<file path="src/rtl/sprite_color_mapper_if.sv">
`default_nettype none
// ============================================================================
// Module   : sprite_color_mapper_if
// Brief    : Host sprite-table write port, pixel input stream and colour output
//            stream of the sprite colour mapper.
// Revision : 1.0  initial release
// ============================================================================
interface sprite_color_mapper_if #(
   parameter int NUM_SPRITES = 4,
   parameter int COORD_W     = 10,
   parameter int SIZE_W      = 10,
   parameter int COLOR_W     = 8
);
   localparam int IDX_W = (NUM_SPRITES > 1) ? $clog2(NUM_SPRITES) : 1;

   logic                   frame_start;
   logic                   spr_we;
   logic [IDX_W-1:0]       spr_idx;
   logic [COORD_W-1:0]     spr_x;
   logic [COORD_W-1:0]     spr_y;
   logic [SIZE_W-1:0]      spr_size;
   logic                   spr_shape;
   logic                   spr_en;
   logic [3*COLOR_W-1:0]   spr_rgb;
   logic                   pix_valid_in;
   logic [COORD_W-1:0]     draw_x;
   logic [COORD_W-1:0]     draw_y;
   logic                   pix_valid_out;
   logic                   hit;
   logic [IDX_W-1:0]       hit_idx;
   logic [COLOR_W-1:0]     red;
   logic [COLOR_W-1:0]     green;
   logic [COLOR_W-1:0]     blue;
   logic                   commit_pending;

   modport master (
      output frame_start, spr_we, spr_idx, spr_x, spr_y, spr_size, spr_shape,
             spr_en, spr_rgb, pix_valid_in, draw_x, draw_y,
      input  pix_valid_out, hit, hit_idx, red, green, blue, commit_pending
   );

   modport slave (
      input  frame_start, spr_we, spr_idx, spr_x, spr_y, spr_size, spr_shape,
             spr_en, spr_rgb, pix_valid_in, draw_x, draw_y,
      output pix_valid_out, hit, hit_idx, red, green, blue, commit_pending
   );
endinterface
`default_nettype wire

</file>
<file path="src/rtl/sprite_color_mapper.sv">
`default_nettype none
// ============================================================================
// Module   : sprite_color_mapper
// Brief    : 3-stage pixel colour generator, double-buffered sprite table over
//            a gradient background. Define SPRITE_CIRCLE_EN for circle sprites.
// Revision : 1.0  initial release
// ============================================================================
module sprite_color_mapper #(
   parameter int NUM_SPRITES = 4,
   parameter int COORD_W     = 10,
   parameter int SIZE_W      = 10,
   parameter int COLOR_W     = 8
) (
   input  logic                 clk,
   input  logic                 rst_n,
   sprite_color_mapper_if.slave bus
);
   localparam int IDX_W    = (NUM_SPRITES > 1) ? $clog2(NUM_SPRITES) : 1;
   localparam int c_RGB_W  = 3 * COLOR_W;
   localparam int c_DIFF_W = COORD_W + 1;
   localparam int c_CMP_W  = (c_DIFF_W > SIZE_W) ? c_DIFF_W : SIZE_W;
`ifdef SPRITE_CIRCLE_EN
   localparam int c_SQ_W   = (2*COORD_W+3 > 2*SIZE_W) ? 2*COORD_W+3 : 2*SIZE_W;
`endif

   // Shadow / active sprite tables
   logic [COORD_W-1:0] r_sh_x    [NUM_SPRITES];
   logic [COORD_W-1:0] r_sh_y    [NUM_SPRITES];
   logic [SIZE_W-1:0]  r_sh_size [NUM_SPRITES];
   logic               r_sh_en   [NUM_SPRITES];
   logic [c_RGB_W-1:0] r_sh_rgb  [NUM_SPRITES];
   logic [COORD_W-1:0] r_act_x   [NUM_SPRITES];
   logic [COORD_W-1:0] r_act_y   [NUM_SPRITES];
   logic [SIZE_W-1:0]  r_act_size[NUM_SPRITES];
   logic               r_act_en  [NUM_SPRITES];
   logic [c_RGB_W-1:0] r_act_rgb [NUM_SPRITES];
   logic [COORD_W-1:0] w_nx_x    [NUM_SPRITES];
   logic [COORD_W-1:0] w_nx_y    [NUM_SPRITES];
   logic [SIZE_W-1:0]  w_nx_size [NUM_SPRITES];
   logic               w_nx_en   [NUM_SPRITES];
   logic [c_RGB_W-1:0] w_nx_rgb  [NUM_SPRITES];
`ifdef SPRITE_CIRCLE_EN
   logic               r_sh_circ [NUM_SPRITES];
   logic               r_act_circ[NUM_SPRITES];
   logic               w_nx_circ [NUM_SPRITES];
   logic               r1_circ   [NUM_SPRITES];
`endif
   logic               w_wr_ok;
   logic               r_pending;

   // Stage registers
   logic signed [c_DIFF_W-1:0] r1_dx   [NUM_SPRITES];
   logic signed [c_DIFF_W-1:0] r1_dy   [NUM_SPRITES];
   logic [SIZE_W-1:0]          r1_size [NUM_SPRITES];
   logic                       r1_en   [NUM_SPRITES];
   logic [c_RGB_W-1:0]         r1_rgb  [NUM_SPRITES];
   logic                       r1_valid;
   logic [3:0]                 r1_fx, r1_fy;
   logic [NUM_SPRITES-1:0]     w_hit;
   logic [NUM_SPRITES-1:0]     r2_hit;
   logic [c_RGB_W-1:0]         r2_rgb  [NUM_SPRITES];
   logic                       r2_valid;
   logic [3:0]                 r2_fx, r2_fy;
   logic                       w_win;
   logic [IDX_W-1:0]           w_win_idx;
   logic [c_RGB_W-1:0]         w_win_rgb;
   logic [COLOR_W-1:0]         w_bg_g, w_bg_b;

   assign w_wr_ok = bus.spr_we && (32'(bus.spr_idx) < NUM_SPRITES);

   // A same-cycle write is merged here so a commit picks it up.
   always_comb begin
      for (int i = 0; i < NUM_SPRITES; i++) begin
         w_nx_x[i]    = r_sh_x[i];
         w_nx_y[i]    = r_sh_y[i];
         w_nx_size[i] = r_sh_size[i];
         w_nx_en[i]   = r_sh_en[i];
         w_nx_rgb[i]  = r_sh_rgb[i];
`ifdef SPRITE_CIRCLE_EN
         w_nx_circ[i] = r_sh_circ[i];
`endif
         if (w_wr_ok && (bus.spr_idx == IDX_W'(i))) begin
            w_nx_x[i]    = bus.spr_x;
            w_nx_y[i]    = bus.spr_y;
            w_nx_size[i] = bus.spr_size;
            w_nx_en[i]   = bus.spr_en;
            w_nx_rgb[i]  = bus.spr_rgb;
`ifdef SPRITE_CIRCLE_EN
            w_nx_circ[i] = bus.spr_shape;
`endif
         end
      end
   end

   always_ff @(posedge clk or negedge rst_n) begin
      if (!rst_n) begin
         for (int i = 0; i < NUM_SPRITES; i++) begin
            r_sh_x[i]     <= '0;
            r_sh_y[i]     <= '0;
            r_sh_size[i]  <= '0;
            r_sh_en[i]    <= 1'b0;
            r_sh_rgb[i]   <= '0;
            r_act_x[i]    <= '0;
            r_act_y[i]    <= '0;
            r_act_size[i] <= '0;
            r_act_en[i]   <= 1'b0;
            r_act_rgb[i]  <= '0;
`ifdef SPRITE_CIRCLE_EN
            r_sh_circ[i]  <= 1'b0;
            r_act_circ[i] <= 1'b0;
`endif
         end
         r_pending <= 1'b0;
      end else begin
         for (int i = 0; i < NUM_SPRITES; i++) begin
            r_sh_x[i]    <= w_nx_x[i];
            r_sh_y[i]    <= w_nx_y[i];
            r_sh_size[i] <= w_nx_size[i];
            r_sh_en[i]   <= w_nx_en[i];
            r_sh_rgb[i]  <= w_nx_rgb[i];
`ifdef SPRITE_CIRCLE_EN
            r_sh_circ[i] <= w_nx_circ[i];
`endif
            if (bus.frame_start) begin
               r_act_x[i]    <= w_nx_x[i];
               r_act_y[i]    <= w_nx_y[i];
               r_act_size[i] <= w_nx_size[i];
               r_act_en[i]   <= w_nx_en[i];
               r_act_rgb[i]  <= w_nx_rgb[i];
`ifdef SPRITE_CIRCLE_EN
               r_act_circ[i] <= w_nx_circ[i];
`endif
            end
         end
         if (bus.frame_start)
            r_pending <= 1'b0;
         else if (w_wr_ok)
            r_pending <= 1'b1;
      end
   end

   assign bus.commit_pending = r_pending;

   // S1 snapshots the slot attributes with the differences so a commit
   // never mixes old and new table entries within one in-flight pixel.
   always_ff @(posedge clk or negedge rst_n) begin
      if (!rst_n) begin
         for (int i = 0; i < NUM_SPRITES; i++) begin
            r1_dx[i]   <= '0;
            r1_dy[i]   <= '0;
            r1_size[i] <= '0;
            r1_en[i]   <= 1'b0;
            r1_rgb[i]  <= '0;
`ifdef SPRITE_CIRCLE_EN
            r1_circ[i] <= 1'b0;
`endif
         end
         r1_valid <= 1'b0;
         r1_fx    <= '0;
         r1_fy    <= '0;
      end else begin
         for (int i = 0; i < NUM_SPRITES; i++) begin
            r1_dx[i]   <= $signed({1'b0, bus.draw_x}) - $signed({1'b0, r_act_x[i]});
            r1_dy[i]   <= $signed({1'b0, bus.draw_y}) - $signed({1'b0, r_act_y[i]});
            r1_size[i] <= r_act_size[i];
            r1_en[i]   <= r_act_en[i];
            r1_rgb[i]  <= r_act_rgb[i];
`ifdef SPRITE_CIRCLE_EN
            r1_circ[i] <= r_act_circ[i];
`endif
         end
         r1_valid <= bus.pix_valid_in;
         r1_fx    <= bus.draw_x[6:3];
         r1_fy    <= bus.draw_y[6:3];
      end
   end

   for (genvar i = 0; i < NUM_SPRITES; i++) begin : g_slot
      logic [c_DIFF_W-1:0] w_adx, w_ady;
      logic                w_box;
      assign w_adx = r1_dx[i][c_DIFF_W-1] ? $unsigned(-r1_dx[i]) : $unsigned(r1_dx[i]);
      assign w_ady = r1_dy[i][c_DIFF_W-1] ? $unsigned(-r1_dy[i]) : $unsigned(r1_dy[i]);
      assign w_box = (c_CMP_W'(w_adx) <= c_CMP_W'(r1_size[i])) &&
                     (c_CMP_W'(w_ady) <= c_CMP_W'(r1_size[i]));
`ifdef SPRITE_CIRCLE_EN
      logic [c_SQ_W-1:0] w_d2, w_r2;
      assign w_d2 = c_SQ_W'(w_adx) * c_SQ_W'(w_adx) + c_SQ_W'(w_ady) * c_SQ_W'(w_ady);
      assign w_r2 = c_SQ_W'(r1_size[i]) * c_SQ_W'(r1_size[i]);
      assign w_hit[i] = r1_en[i] && (r1_circ[i] ? (w_d2 <= w_r2) : w_box);
`else
      assign w_hit[i] = r1_en[i] && w_box;
`endif
   end

   always_ff @(posedge clk or negedge rst_n) begin
      if (!rst_n) begin
         for (int i = 0; i < NUM_SPRITES; i++)
            r2_rgb[i] <= '0;
         r2_hit   <= '0;
         r2_valid <= 1'b0;
         r2_fx    <= '0;
         r2_fy    <= '0;
      end else begin
         for (int i = 0; i < NUM_SPRITES; i++)
            r2_rgb[i] <= r1_rgb[i];
         r2_hit   <= w_hit;
         r2_valid <= r1_valid;
         r2_fx    <= r1_fx;
         r2_fy    <= r1_fy;
      end
   end

   // Walking downwards leaves the lowest hitting index as the winner.
   always_comb begin
      w_win     = 1'b0;
      w_win_idx = '0;
      w_win_rgb = '0;
      for (int i = NUM_SPRITES - 1; i >= 0; i--) begin
         if (r2_hit[i]) begin
            w_win     = 1'b1;
            w_win_idx = IDX_W'(i);
            w_win_rgb = r2_rgb[i];
         end
      end
   end

   if (COLOR_W == 8) begin : g_bg_8
      assign w_bg_g = COLOR_W'(8'hBF - {4'h0, r2_fx});
      assign w_bg_b = COLOR_W'(8'h7F - {4'h0, r2_fy});
   end else begin : g_bg_scaled
      localparam logic [COLOR_W-1:0] c_BG_G = COLOR_W'((32'hBF << COLOR_W) >> 8);
      localparam logic [COLOR_W-1:0] c_BG_B = COLOR_W'((32'h7F << COLOR_W) >> 8);
      assign w_bg_g = c_BG_G - COLOR_W'((32'(r2_fx) << COLOR_W) >> 4);
      assign w_bg_b = c_BG_B - COLOR_W'((32'(r2_fy) << COLOR_W) >> 4);
   end

   always_ff @(posedge clk or negedge rst_n) begin
      if (!rst_n) begin
         bus.pix_valid_out <= 1'b0;
         bus.hit           <= 1'b0;
         bus.hit_idx       <= '0;
         bus.red           <= '0;
         bus.green         <= '0;
         bus.blue          <= '0;
      end else begin
         bus.pix_valid_out <= r2_valid;
         if (!r2_valid) begin
            bus.hit     <= 1'b0;
            bus.hit_idx <= '0;
            bus.red     <= '0;
            bus.green   <= '0;
            bus.blue    <= '0;
         end else if (w_win) begin
            bus.hit     <= 1'b1;
            bus.hit_idx <= w_win_idx;
            bus.red     <= w_win_rgb[c_RGB_W-1 -: COLOR_W];
            bus.green   <= w_win_rgb[2*COLOR_W-1 -: COLOR_W];
            bus.blue    <= w_win_rgb[COLOR_W-1:0];
         end else begin
            bus.hit     <= 1'b0;
            bus.hit_idx <= '0;
            bus.red     <= '0;
            bus.green   <= w_bg_g;
            bus.blue    <= w_bg_b;
         end
      end
   end
endmodule
`default_nettype wire

</file>
<file path="src/flat_wrapper.sv">
// flat-port wrapper written by rule: the top's interface ports become plain ports
module sprite_color_mapper_flat 
#(
   parameter int NUM_SPRITES = 4,
   parameter int COORD_W     = 10,
   parameter int SIZE_W      = 10,
   parameter int COLOR_W     = 8
)
  (clk, rst_n, bus_frame_start, bus_spr_we, bus_spr_idx, bus_spr_x, bus_spr_y, bus_spr_size, bus_spr_shape, bus_spr_en, bus_spr_rgb, bus_pix_valid_in, bus_draw_x, bus_draw_y, bus_pix_valid_out, bus_hit, bus_hit_idx, bus_red, bus_green, bus_blue, bus_commit_pending);
  sprite_color_mapper_if #(.NUM_SPRITES(NUM_SPRITES), .COORD_W(COORD_W), .SIZE_W(SIZE_W), .COLOR_W(COLOR_W)) bus_i ();
  input  logic clk;
  input  logic rst_n;
  input wire logic [$bits(bus_i.frame_start)-1:0] bus_frame_start;
  input wire logic [$bits(bus_i.spr_we)-1:0] bus_spr_we;
  input wire logic [$bits(bus_i.spr_idx)-1:0] bus_spr_idx;
  input wire logic [$bits(bus_i.spr_x)-1:0] bus_spr_x;
  input wire logic [$bits(bus_i.spr_y)-1:0] bus_spr_y;
  input wire logic [$bits(bus_i.spr_size)-1:0] bus_spr_size;
  input wire logic [$bits(bus_i.spr_shape)-1:0] bus_spr_shape;
  input wire logic [$bits(bus_i.spr_en)-1:0] bus_spr_en;
  input wire logic [$bits(bus_i.spr_rgb)-1:0] bus_spr_rgb;
  input wire logic [$bits(bus_i.pix_valid_in)-1:0] bus_pix_valid_in;
  input wire logic [$bits(bus_i.draw_x)-1:0] bus_draw_x;
  input wire logic [$bits(bus_i.draw_y)-1:0] bus_draw_y;
  output wire logic [$bits(bus_i.pix_valid_out)-1:0] bus_pix_valid_out;
  output wire logic [$bits(bus_i.hit)-1:0] bus_hit;
  output wire logic [$bits(bus_i.hit_idx)-1:0] bus_hit_idx;
  output wire logic [$bits(bus_i.red)-1:0] bus_red;
  output wire logic [$bits(bus_i.green)-1:0] bus_green;
  output wire logic [$bits(bus_i.blue)-1:0] bus_blue;
  output wire logic [$bits(bus_i.commit_pending)-1:0] bus_commit_pending;
  assign bus_i.frame_start = bus_frame_start;
  assign bus_i.spr_we = bus_spr_we;
  assign bus_i.spr_idx = bus_spr_idx;
  assign bus_i.spr_x = bus_spr_x;
  assign bus_i.spr_y = bus_spr_y;
  assign bus_i.spr_size = bus_spr_size;
  assign bus_i.spr_shape = bus_spr_shape;
  assign bus_i.spr_en = bus_spr_en;
  assign bus_i.spr_rgb = bus_spr_rgb;
  assign bus_i.pix_valid_in = bus_pix_valid_in;
  assign bus_i.draw_x = bus_draw_x;
  assign bus_i.draw_y = bus_draw_y;
  assign bus_pix_valid_out = bus_i.pix_valid_out;
  assign bus_hit = bus_i.hit;
  assign bus_hit_idx = bus_i.hit_idx;
  assign bus_red = bus_i.red;
  assign bus_green = bus_i.green;
  assign bus_blue = bus_i.blue;
  assign bus_commit_pending = bus_i.commit_pending;
  sprite_color_mapper #(.NUM_SPRITES(NUM_SPRITES), .COORD_W(COORD_W), .SIZE_W(SIZE_W), .COLOR_W(COLOR_W)) u_core (.clk(clk), .rst_n(rst_n), .bus(bus_i));
endmodule
</file>
<file path="config.mk">
export PLATFORM = asap7
export DESIGN_NAME = sprite_color_mapper_flat
export DESIGN_NICKNAME = d
export VERILOG_FILES = /design/src/rtl/sprite_color_mapper_if.sv /design/src/rtl/sprite_color_mapper.sv /design/src/flat_wrapper.sv
export SDC_FILE = /design/constraint.sdc
export NUM_CORES = 1
export LEC_CHECK = 0
export BUFFER_PORTS_ARGS = -buffer_cell BUFx2_ASAP7_75t_R
export CAP_MARGIN = 10
export CORE_AREA = 1 1 35.8 36
export CORNER = TC
export CTS_BUF_LIST = BUFx16f_ASAP7_75t_R
export DETAILED_ROUTE_END_ITERATION = 7
export DIE_AREA = 0 0 36.8 37
export HOLD_SLACK_MARGIN = 10.0
export SYNTH_ARGS = -nofsm -noshare
export SYNTH_HDL_FRONTEND = slang
export SYNTH_SLANG_ARGS = --single-unit
</file>
<file path="constraint.sdc">
# times in ps, capacitances in fF
create_clock -name clk -period 650 [get_ports clk]
set_clock_uncertainty 15 [all_clocks]
set_input_delay 162.5 -clock clk [delete_from_list [all_inputs] [get_ports clk]]
set_output_delay 162.5 -clock clk [all_outputs]
set_load 5 [all_outputs]
</file>
* Word-level counts from Yosys, hierarchy flattened *
Cells that the tools add are included.
W data, S select, Z words.

operators by class
  add/subtract/negate cells = 18
  magnitude comparators = 8
  eq/ne operators = 3
  multiplexer cells = 52
  reductions and logical operators = 14

operators with widths
  operator               number
  $mux W24               8
  $mux W10               12
  $le A11 B10 Y1         8
  $mux W11               8
  $neg A11 Y11           8
  $sub A10 B10 Y11       8
  $mux W8                6
  $logic_and A1 B1 Y1    12
  $mux W1                12
  $mux W2                6
  $sub A7 B4 Y8 const A  1
  $sub A8 B4 Y8 const A  1
  $eq A2 B2 Y1 const B   2
  $eq A2 B1 Y1 const B   1
  $logic_not A2 Y1       1
  $reduce_bool A2 Y1     1

word-level totals
  bits in registers = 815
  input bits = 83
  output and inout bits = 29
  word-level logic and storage cells = 173

* Depth between registers and ports, before layout *
Gate-level depths: netlist (run 1).

  depth after elaboration = 6
  mapped depth = 14
  depth with buffers taken out = 13

* Worst setup path after synthesis (run 1) *
No wires, ideal clock.

  kind = input to register
  start point = input port bus_draw_y[0]
  end point = register u_core.r1_dy[43] (netlist name)
  setup time = 18.8 ps
  arrival = 519.7 ps
  data required time = 616.2 ps
  path slack = 96.6 ps
  stages on the path = 13
  path buffers = 1
  cell sequence = BUFx2 > OR2x2 > FAx1 > FAx1 > FAx1 > INVx1 > MAJx2 > MAJx2 > MAJx2 > MAJx2 > MAJx2 > MAJx2 > INVx1

on the way
  longest elaborated chain between the ends = 1

ends and longest elaborated chain
  element                         line                        text
  start: declaration              flat_wrapper.sv:24          input wire logic [$bits(bus_i.draw_y)-1:0] bus_draw_y;
  $sub A10 B10 Y11                sprite_color_mapper.sv:164  r1_dy[i] <= $signed({1'b0, bus.draw_y}) - $signed({1'b0, r_act_y[i]});
  end signal: indexed assignment  sprite_color_mapper.sv:164
  end: declaration                sprite_color_mapper.sv:53   logic signed [c_DIFF_W-1:0] r1_dy [NUM_SPRITES];

Every way passes these cells.
A chain may end at the register's enable or synchronous reset.

* Worst setup path in the final report (run 1) *
  start point = input port bus_draw_x[1]
  end point = register u_core.r1_dx[31] (netlist name)

on the way
  longest elaborated chain between the ends = 1

ends and longest elaborated chain
  element                         line                        text
  start: declaration              flat_wrapper.sv:23          input wire logic [$bits(bus_i.draw_x)-1:0] bus_draw_x;
  $sub A10 B10 Y11                sprite_color_mapper.sv:163  r1_dx[i] <= $signed({1'b0, bus.draw_x}) - $signed({1'b0, r_act_x[i]});
  end signal: indexed assignment  sprite_color_mapper.sv:163
  end: declaration                sprite_color_mapper.sv:52   logic signed [c_DIFF_W-1:0] r1_dx [NUM_SPRITES];

Every way passes these cells.

==> results.md, run 1 <==
* Placed cell area at a little under 600 sq um
* Setup violations, final at 0
* F_max at 2.020 GHz
* P_leak at between 300 and 400 nW
* Fraction of layout cells with a size suffix above 1 at between 20% and 30%
* Fraction of registers with async set/reset at between 90% and 100%
* # rows at 129
* Worst Hold Class: reg2reg
* Core area at around 1200 sq um
* Area of the multi-input gates at 189.5 sq um
* Worst-Margin Slew at 314.4 ps
* Fill cell count at 6053
* Initial Util at between 40% and 50%
* Vias at 30500
* Pre-antenna DRT Iters at 4
* Total wire length at 9901 microns
* Register area at 309.0 sq um
* Total global-route track usage at 8.770%
* Syn Inst Count at 3160
* Max Cap Viol at 0
* Final Hold Viols at 0
* R2r setup slk at 196 ps
* Die Ht at 37 microns
* Final HPWL DP at 6789 microns
* Critical Path Sink Type: flop
* Remaining Overflow, GRT at 0
* Htree depth at 2
* Slew HR at about 1.8%
* Antenna Nets Post-Route at 0
* Die area at 1362 sq um
* Final worst path period share at 76.15%
* CTS buffer count at between 40 and 50
* R2r endpoint: u_core.r1_dy[9]
* Combinational fraction of design power at between 30% and 40%
* Clk slew on worst S/H paths at 23 ps
* Root buffer cell: BUFx16f
* Ports at 112
* Area delta synth->final at 12.17%
* Cells after DPL at 4286
* Worst Setup SP: bus_draw_x[1]
* Remaining DRCs at 0
* Worst Path Arrival at 543 ps
* DR vias/cell at 6.987
* R2R cell count at 13
* Seq pwr share at 44.6%
* Post-synthesis sequential area ratio at between 50% and 60%
* Post-Layout Cell Count at 4365
* Initial DRC count at 978
* Critical Path Fanout Max at 4
* Ys flop type: DFFASRHQNx1
* RSZ-0062 raised after global routing: no
* CTS Buffer Depth at 3
* Crit Path Class: in2reg
* Required time worst endpoint at 698 ps
* Post-Synthesis Cell Area at approximately 530 sq um
* #FFs+latches synth at 815
* Antenna diodes at 0
* Setup TNS at 0 ps
* CTS sink count at 815
* Final core occ at 49.09%
* Outcome: complete, no violations
* Post-synth cell types at 40
* Top Metal Used: M5
* PD cells at 7220 nW/um^2
* Largest net degree at the start of global routing at 115
* Tmin final at 495.0 ps
* First-pass GRT wire length at between 15000 and 20000 microns
* GPL Wtd Cong at around 0.56
* Clock latency on the worst-skew pair at between 80 and 90 ps
* Vias in the first global route at 26620
* Clock Power Share at 23.9%
* Drt wl/cell at 2.268 microns
* Internal power at around 0.0029 W
* P_sw at 0.001415 W
* Startpoint Class: primary input
* Wl on M2 at 4254 microns
* Sw Ratio at 33.02%
* Slew Viols, Final at 0
* Syn Area/Cell at 0.1675 sq um
* Synth Warn # at 1
* Worst VDD drop at 3242 uV
* PortBufs at between 100 and 150
* WL M3 at 4682 microns
* Post-CTS Setup Bufs at 0
* Post-route cell area at 593.7 sq um
* CP endpoint: u_core.r1_dx[31]
* DR WL M4 at 740 microns
* CTS tree: built
* Worst flop-to-flop path startpoint: u_core.r_act_y[0]
* Final Total Pwr at 0.004286 W
* Resized Gates After CTS at 0
* # nets final at 4124
* Horiz. Die Dim at 36.80 microns
* # hold bufs at CTS at 0
-- placed cells by master (no fill, tap or decap), types with 6 or more instances in the layout --
cell,instances
INVx3,6
AND5x1,7
AOI21x1,18
BUFx2,108
TIEHIx1,815
INVx1,423
MAJx2,94
OA21x2,256
XNOR2x2,136
BUFx16f,45
INVx2,11
AO22x1,11
NAND2x1,269
NAND3x1,8
AND2x2,23
AO31x2,11
AND4x1,24
NOR2x1,272
OR4x1,8
OR3x1,32
OA22x2,6
BUFx6f,16
AND3x1,27
BUFx3,25
BUFx10,7
OA211x2,53
AOI22x1,6
OR2x2,36
XOR2x2,43
DFFASRHQNx1,815
FAx1,32
AO221x1,8
AO32x1,20
OAI22x1,18
OAI21x1,15
AO21x1,304
-- how the worst min path moves through the flow --
| stage | startpoint | to | slack (ps) | cells after the start |
|---|---|---|---|---|
| floorplan | u_core.r1_fx[0] | u_core.r2_fx[0] | 32 | 1 |
| global placement | u_core.r1_rgb[88] | u_core.r2_rgb[88] | 32 | 1 |
| detailed placement | u_core.r1_rgb[24] | u_core.r2_rgb[24] | 32 | 1 |
| CTS | u_core.r1_rgb[32] | u_core.r2_rgb[32] | 24 | 1 |
| global route | u_core.r1_rgb[79] | u_core.r2_rgb[79] | 26 | 1 |
| finish | u_core.r1_rgb[15] | u_core.r2_rgb[15] | 22 | 1 |
-- power groups by stage --
stage	Combinational [W]	Sequential, W	Clock, W
6_report	0.00135	0.00191	0.00103
5_1_grt	0.00142	0.00193	0.00108
4_1_cts	0.00136	0.00191	0.00104
3_5_place_dp	0.00135	0.00194	0
3_3_place_gp	0.00134	0.00194	0
2_1_floorplan	0.00122	0.00185	0
-- cell usage after synthesis, drive strengths merged (10+ instances only) --
cell | n | area, sq um
FA | 32 | 6.532
AO22 | 11 | 1.443
BUF | 170 | 12.63
AND5 | 10 | 1.691
OAI22 | 18 | 2.624
OAI21 | 15 | 1.750
AO32 | 20 | 2.333
OR2 | 36 | 3.149
INV | 415 | 18.15
DFFASRHQN | 815 | 309.0
XNOR2 | 136 | 21.81
AND4 | 24 | 2.449
OA21 | 256 | 26.13
AO21 | 304 | 26.59
AO31 | 11 | 2.566
OR3 | 32 | 2.799
OA211 | 53 | 6.182
AND3 | 27 | 2.362
XOR2 | 43 | 6.896
AOI21 | 18 | 2.100
NOR2 | 272 | 23.79
AND2 | 23 | 2.012
NAND2 | 269 | 23.53
MAJ | 94 | 12.33
-- worst max-delay path, cell delays in order --
cell and delay (ps):
BUFx2 16, INVx1 38, FAx1 29, INVx1 19
FAx1 19, INVx1 19, FAx1 26, INVx1 23
FAx1 30, MAJx2 41, MAJx2 31, MAJx2 29
MAJx2 28, XNOR2x2 28
-- flip-flops by register name, indices dropped and copies added, names as in the netlist, 8 cells and up --
signal,count
u_core.bus.green,8
u_core.r1_dx,44
u_core.r_sh_rgb,96
u_core.r_act_y,40
u_core.r_act_size,40
u_core.bus.red,8
u_core.r_sh_x,40
u_core.r1_dy,44
u_core.r2_rgb,96
u_core.r1_rgb,96
u_core.r_act_rgb,96
u_core.bus.blue,8
u_core.r_sh_size,40
u_core.r_act_x,40
u_core.r1_size,40
u_core.r_sh_y,40
-- kinds of logic after synthesis --
group / Yosys count / share of synthesized area [%]
AOI/OAI and AO/OA: 741 / 14.64
xor gates and xnor gates: 179 / 5.424
adders and majority gates: 126 / 3.565
buffers and inverters: 585 / 5.815
DFF: 815 / 58.37
other: 1 / 0.008264
and+or+nand+nor: 713 / 12.18
-- through the flow --
stage | setup WS, ps | hold slack, ps
after floorplan | 96.56 | 31.63
after global placement | 70.00 | 31.66
after detailed placement | 68.99 | 31.91
after CTS | 162.2 | 24.44
after global routing | 147.5 | 25.68
final | 155.0 | 22.40
-- layer usage --
| metal | up-vias | track usage, % |
|---|---|---|
| M5 | 0 | 1.477 |
| M1 | 10940 | - |
| M6 | 0 | 0 |
| M2 | 18080 | 23.22 |
| M3 | 1344 | 16.84 |
| M7 | - | 0 |
| M4 | 136 | 1.835 |
-- area by class of cell --
class                      instances  share of cell area [%]
clock buffer                      45                   2.431
clock inverter                    34                  0.5010
inverter                         415                   3.057
multi-input combinational       1759                   31.92
sequential                       815                   52.04
tap                              323                   1.586
tie                              815                   6.004
timing repair buffer             159                   2.461
No activity file was read; power rests on OpenSTA's default activity.
==> inputs of run 2 (changes only) <==
--- a/config.mk
+++ b/config.mk
@@ -5,13 +5,14 @@
 export SDC_FILE = /design/constraint.sdc
 export NUM_CORES = 1
 export LEC_CHECK = 0
+export ABC_AREA = 1
 export BUFFER_PORTS_ARGS = -buffer_cell BUFx2_ASAP7_75t_R
 export CAP_MARGIN = 10
-export CORE_AREA = 1 1 35.8 36
+export CORE_AREA = 1 1 36.8 37
 export CORNER = TC
 export CTS_BUF_LIST = BUFx16f_ASAP7_75t_R
 export DETAILED_ROUTE_END_ITERATION = 7
-export DIE_AREA = 0 0 36.8 37
+export DIE_AREA = 0 0 37.8 38
 export HOLD_SLACK_MARGIN = 10.0
 export SYNTH_ARGS = -nofsm -noshare
 export SYNTH_HDL_FRONTEND = slang
==> constraint.sdc (replaced) <==
# times in ps, capacitances in fF
create_clock -name clk -period 460 [get_ports clk]
set_clock_uncertainty 15 [all_clocks]
set_input_delay 115 -clock clk [delete_from_list [all_inputs] [get_ports clk]]
set_output_delay 115 -clock clk [all_outputs]
set_load 5 [all_outputs]
==> results.md, run 2 <==
* Outcome: complete, no violations
* P_sw at 0.002324 W
* Post-synth cell types at 41
* CTS tree: built
* Worst-Margin Slew at 272.6 ps
* Die area at 1436 sq um
* Core area at about 1300 sq um
* Critical Path Sink Type: flop
* Vias in the first global route at 28840
* Placed cell area at 613.4 sq um
* Synth Warn # at 1
* Htree depth at 2
* CTS sink count at 815
* Post-synthesis sequential area ratio at 55.34%
* Sw Ratio at 36.82%
* CTS buffer count at between 40 and 50
* Count leader, synth: DFFASRHQNx1
* Largest net degree at the start of global routing at 76
* Startpoint Class: flop
* #FFs+latches synth at 815
* Required time worst endpoint at about 500 ps
* Cells after DPL at between 4000 and 5000
* P_leak at 370.2 nW
* GPL Wtd Cong at between 0.5 and 0.6
* Antenna diodes at 0
* Root buffer cell: BUFx16f
* Critical Path Fanout Max at 3
* Final worst path period share at 94.39%
* Worst flop-to-flop path startpoint: u_core.r_act_y[10]
* Yosys top cell area share at between 50% and 60%
* Commonest cells after routing, fill and taps aside: DFFASRHQNx1, TIEHIx1, INVx1
* Fraction of layout cells with a size suffix above 1 at 16.11%
* Initial Util at 43.49%
* Synth area leaders: DFFASRHQNx1, NOR2x1, INVx1
* Seq pwr share at roughly two fifths
* Final Hold Viols at 0
* Pre-antenna DRT Iters at 4
* R2r endpoint: u_core.r1_dy[20]
* Fill cell count at ~6700
* Tmin final at 434.2 ps
* Post-route cell area at 631.9 sq um
* Fraction of registers with async set/reset at 100.0%
* Setup violations, final at 0
* Final HPWL DP at 7781 microns
* PortBufs at 110
* Ys flop type: DFFASRHQNx1
* Worst VDD drop at slightly below 4000 uV
* Syn Area/Cell at 0.1512 sq um
* Dpl ws at -42.88 ps
* Area delta synth->final at 13.20%
* Post-Layout Cell Count at 5007
* Slew HR at 14.82%
* Total wire length at 10720 microns
* R2r setup slk at 26 ps
* Cell taking the most area after synthesis: DFFASRHQNx1
* First-pass GRT wire length at 16360 microns
* Internal power at roughly 0.0040 W
* DR vias/cell at 6.557
* Combinational fraction of design power at 34.9%
* CTS Buffer Depth at 3
* # nets final at roughly 4800
* Antenna Nets Post-Route at 0
* Max Cap Viol at 0
* Die Ht at around 38 microns
* Total global-route track usage at under 10%
* F_max at 2.303 GHz
* Clock latency on the worst-skew pair at 89 ps
* Ports at 112
* Remaining DRCs at 0
* Remaining Overflow, GRT at 0
* R2R cell count at 14
* Clk slew on worst S/H paths at about 17 ps
* Drt wl/cell at 2.140 microns
* Setup TNS at 0 ps
* Setup WS post-layout at 25.79 ps
* Horiz. Die Dim at about 38 microns
* Slew Viols, Final at 0
* Crit Path Class: reg2reg
* RSZ-0062 raised after global routing: no
* Post-Synthesis Cell Area at ~560 sq um
* PD cells at 9990 nW/um^2
* Clock Power Share at between 20% and 30%
* Syn Inst Count at 3691
* Worst Hold Class: in2async
* # rows at 133
* Post-synth top cells: DFFASRHQNx1, INVx1, NOR2x1
* Vias at about 33000
* Worst Path Arrival at 486 ps
* Initial DRC count at 967
[run 2: cell types whose count changed in the layout (fill, tap and decap cells not counted), moves of 24 or more]
cell / before / now
OA211x2: 53 / 3
MAJx2: 94 / 2
OAI21x1: 15 / 101
BUFx3: 25 / 91
AO21x1: 304 / 361
AND4x1: 24 / 0
INVx1: 423 / 742
OA21x2: 256 / 183
NOR2x1: 272 / 491
XOR2x2: 43 / 95
AND2x2: 23 / 60
AOI21x1: 18 / 96
XNOR2x2: 136 / 42
[run 2: per-stage QoR]
step	hold WS [ps]	util, %	power (W)
6_report	15.15	49.23	0.006313
5_1_grt	11.55	49.23	0.006544
3_3_place_gp	31.68	47.78	0.004851
3_5_place_dp	31.92	47.78	0.004865
2_1_floorplan	31.63	-	0.004496
4_1_cts	10.07	49.23	0.006347
[run 2: area by class of cell]
cell class	count	area [sq um]	share of cell area, %
flip-flops and latches	815	309.0	48.89
multi-input cells	1984	205.6	32.53
tie cells	815	35.65	5.641
inverters	748	33.02	5.226
repair buffers	229	20.59	3.258
clock buffers	46	14.76	2.335
well taps	333	9.710	1.537
clock inverters	37	3.689	0.5837
[run 2: worst max-delay path, stage by stage (launching register included)]
cell and delay [ps]:
DFFASRHQNx1 71, NOR2x1 23, FAx1 24, INVx1 18, FAx1 27, INVx1 19, FAx1 38, INVx1 26
FAx1 32, AO221x1 38, NAND2x1 12, INVx1 9, AO21x1 18, OA21x2 22, XOR2x2 22
[run 2: metal layers]
layer | global-route usage (%) | vias to the layer above | wire, microns
M1 | - | 12310 | -
M2 | 23.58 | 18950 | 4599
M3 | 17.32 | 1405 | 5074
M4 | 1.785 | 161 | 796
M5 | 1.520 | 2 | 241
M6 | 0 | 2 | 0
M7 | 0 | - | 3
[run 2: logic make-up (layout without fill, tap and decap cells)]
group / after synthesis / after routing / share of synthesized area [%]
and+or+nand+nor: 969 / 969 / 15.80
adders and majority gates: 34 / 34 / 1.217
other: 1 / 815 / 0.007835
xor gates and xnor gates: 139 / 139 / 3.999
AOI/OAI and AO/OA: 842 / 842 / 15.81
buffers and inverters: 891 / 1060 / 7.822
DFF: 815 / 815 / 55.34
[run 2: worst max path at each step]
stage | slack, ps | to | from
after CTS | 20 | u_core.r1_dy[20] | u_core.r_act_y[10]
after global placement | -42 | u_core.r1_dx[42] | bus_draw_x[1]
after detailed placement | -43 | u_core.r1_dx[42] | bus_draw_x[1]
after floorplan | -13 | u_core.r1_dx[42] | bus_draw_x[0]
final | 26 | u_core.r1_dy[20] | u_core.r_act_y[10]
after global routing | 6 | u_core.r1_dy[20] | u_core.r_act_y[10]
[run 2: repair_timing]
item	CTS	global route
endpoints found under the hold margin	2	0
setup buffers	0	0
hold buffers	2	0
resized for setup	0	0
[run 2: power groups by stage]
| stage | combinational, W | clock [W] | sequential (W) |
|---|---|---|---|
| after floorplan | 0.00192 | 0 | 0.00257 |
| final | 0.00220 | 0.00149 | 0.00262 |
| after detailed placement | 0.00220 | 0 | 0.00266 |
| after global routing | 0.00232 | 0.00157 | 0.00265 |
| after global placement | 0.00219 | 0 | 0.00266 |
| after CTS | 0.00221 | 0.00151 | 0.00263 |
==> inputs of run 3 (changes only) <==
--- a/config.mk
+++ b/config.mk
@@ -14,6 +14,7 @@
 export DETAILED_ROUTE_END_ITERATION = 7
 export DIE_AREA = 0 0 37.8 38
 export HOLD_SLACK_MARGIN = 10.0
+export PLACE_DENSITY_LB_ADDON = 0.08
 export SYNTH_ARGS = -nofsm -noshare
 export SYNTH_HDL_FRONTEND = slang
 export SYNTH_SLANG_ARGS = --single-unit
==> results.md, run 3 (synthesis gave the netlist of run 2 again) <==
* # nets final at around 4700
* Pre-antenna DRT Iters at 4
* Sw Ratio at between 30% and 40%
* Slew Viols, Final at 40
* Final core occ at 49.16%
* Seq pwr share at a little over two fifths
* Commonest cells after routing, fill and taps aside: DFFASRHQNx1, TIEHIx1, INVx1
* F_max at 2.308 GHz
* Worst VDD drop at 4434 uV
* Drt wl/cell at roughly 2.1 microns
* Remaining DRCs at 0
* Final HPWL DP at around 7400 microns
* Post-route cell area at 631.1 sq um
* Worst-Margin Slew at 341.2 ps
* Worst Path Arrival at 482 ps
* Total wire length at roughly 11000 microns
* M2 usage at between 20% and 30%
* # rows at between 100 and 150
* Area delta synth->final at 13.05%
* Tmin final at 433.2 ps
* Htree depth at 2
* Crit Path Class: reg2reg
* PD cells at 9968 nW/um^2
* CTS buffer count at 45
* P_leak at 369.1 nW
* Final Total Pwr at about 0.0063 W
* Placed cell area at around 610 sq um
* Core area at between 1000 and 1500 sq um
* Horiz. Die Dim at 37.80 microns
* DR vias/cell at 6.525
* Antenna Nets Post-Route at 0
* Max Cap Viol at 0
* Outcome: complete, but fails checks
* M4 Use GR at 1.642%
* Clk slew on worst S/H paths at 21 ps
* Fraction of layout cells with a size suffix above 1 at approximately 16%
* Gr busiest metal: M2
* Fill cell count at 6812
* Final worst path period share at 94.18%
* Slew HR at -6.615%
* Remaining Overflow, GRT at 0
* Area of the multi-input gates at 205.6 sq um
* CTS sink count at between 800 and 900
* Setup violations, final at 0
* Clock Power Share at 23.5%
* Critical Path Fanout Max at 3
* Antenna diodes at 0
* First-pass GRT wire length at 16200 microns
* # hold bufs at CTS at 2
* Clock latency on the worst-skew pair at 88 ps
* Vias at 32560
* Combinational fraction of design power at about a third
* Largest net degree at the start of global routing at 145
* Total global-route track usage at 8.833%
* CTS tree: built
* M3 Usage GRT at 17.32%
* Ports at 112
* Resized Gates After CTS at 0
* Die area at 1436 sq um
* Required time worst endpoint at 509 ps
* Vias in the first global route at a little under 30000
* P_sw at 0.002305 W
* GPL Wtd Cong at 0.5476
* Worst Hold Class: in2reg
* Initial Util at 43.49%
* RSZ-0062 raised after global routing: no
* Die Ht at 38 microns
* CTS Buffer Depth at 3
* Final Hold Viols at 0
* Root buffer cell: BUFx16f
* Internal power at 0.003985 W
* Register area at 309.0 sq um
* Failing checks: max-slew violations
* Post-CTS Setup Bufs at 0
* PortBufs at 110
* Critical Path Sink Type: flop
* Initial DRC count at 779
* Startpoint Class: flop
run 3: cell types whose count changed in the layout (fill, tap and decap cells not counted), sizes merged:
| cell | delta |
|---|---|
| INV | -1 |
| BUF | -16 |
run 3: power by group through the flow:
| stage | sequential, W | combinational [W] | clock (W) |
|---|---|---|---|
| 2_1_floorplan | 0.00257 | 0.00192 | 0 |
| 6_report | 0.00261 | 0.00220 | 0.00148 |
| 5_1_grt | 0.00264 | 0.00232 | 0.00157 |
| 3_5_place_dp | 0.00265 | 0.00221 | 0 |
| 4_1_cts | 0.00262 | 0.00221 | 0.00151 |
| 3_3_place_gp | 0.00265 | 0.00219 | 0 |
run 3: through the flow:
stage | worst slack (ps) | hold slack, ps | setup TNS (ps) | instances
after global placement | -40.04 | 31.70 | -484.7 | 4906
after detailed placement | -41.80 | 31.91 | -495.3 | 4906
after floorplan | -12.92 | 31.63 | -32.55 | 4505
final | 26.78 | 20.66 | 0 | 4990
after global routing | 5.603 | 15.01 | 0 | 4990
after CTS | 25.55 | 11.83 | 0 | 4990
run 3: final cells by class:
type	instances	share of cell area, %
Timing Repair Buffer	213	3.142
Clock buffer	46	2.338
Multi-Input combinational cell	1984	32.58
Clock inverter	36	0.5683
Inverter	748	5.233
Tie cell	815	5.649
Sequential cell	815	48.96
Tap cell	333	1.539
run 3: critical path: stages, from the launching register on:
cell and delay (ps):
DFFASRHQNx1 70, OR2x2 32, FAx1 29, FAx1 44, FAx1 50, FAx1 38
AO221x1 42, AND3x1 20, AO221x1 33, NAND2x1 13, XNOR2x2 24
run 3: routing by layer:
layer,vias to the layer above,routed length [microns]
M7,-,0
M6,0,0
M5,0,211
M4,166,663
M3,1123,5041
M2,18990,4599
M1,12280,-
run 3: worst paths after layout:
| check | startpoint | to | slack (ps) | cells past startpoint |
|---|---|---|---|---|
| worst max-delay path | u_core.r_act_y[30] | u_core.r1_dy[42] | 27 | 10 |
| worst min-delay path | bus_draw_y[3] | u_core.r1_fy[0] | 21 | 1 |
| worst max register to register | u_core.r_act_y[30] | u_core.r1_dy[42] | 27 | 10 |
| worst min register to register | u_core.r1_rgb[37] | u_core.r2_rgb[37] | 21 | 1 |
| max in group asynchronous | rst_n | u_core.r_sh_rgb[14] | 215 | 2 |
| min in group asynchronous | rst_n | u_core.r_act_rgb[74] | 23 | 1 |
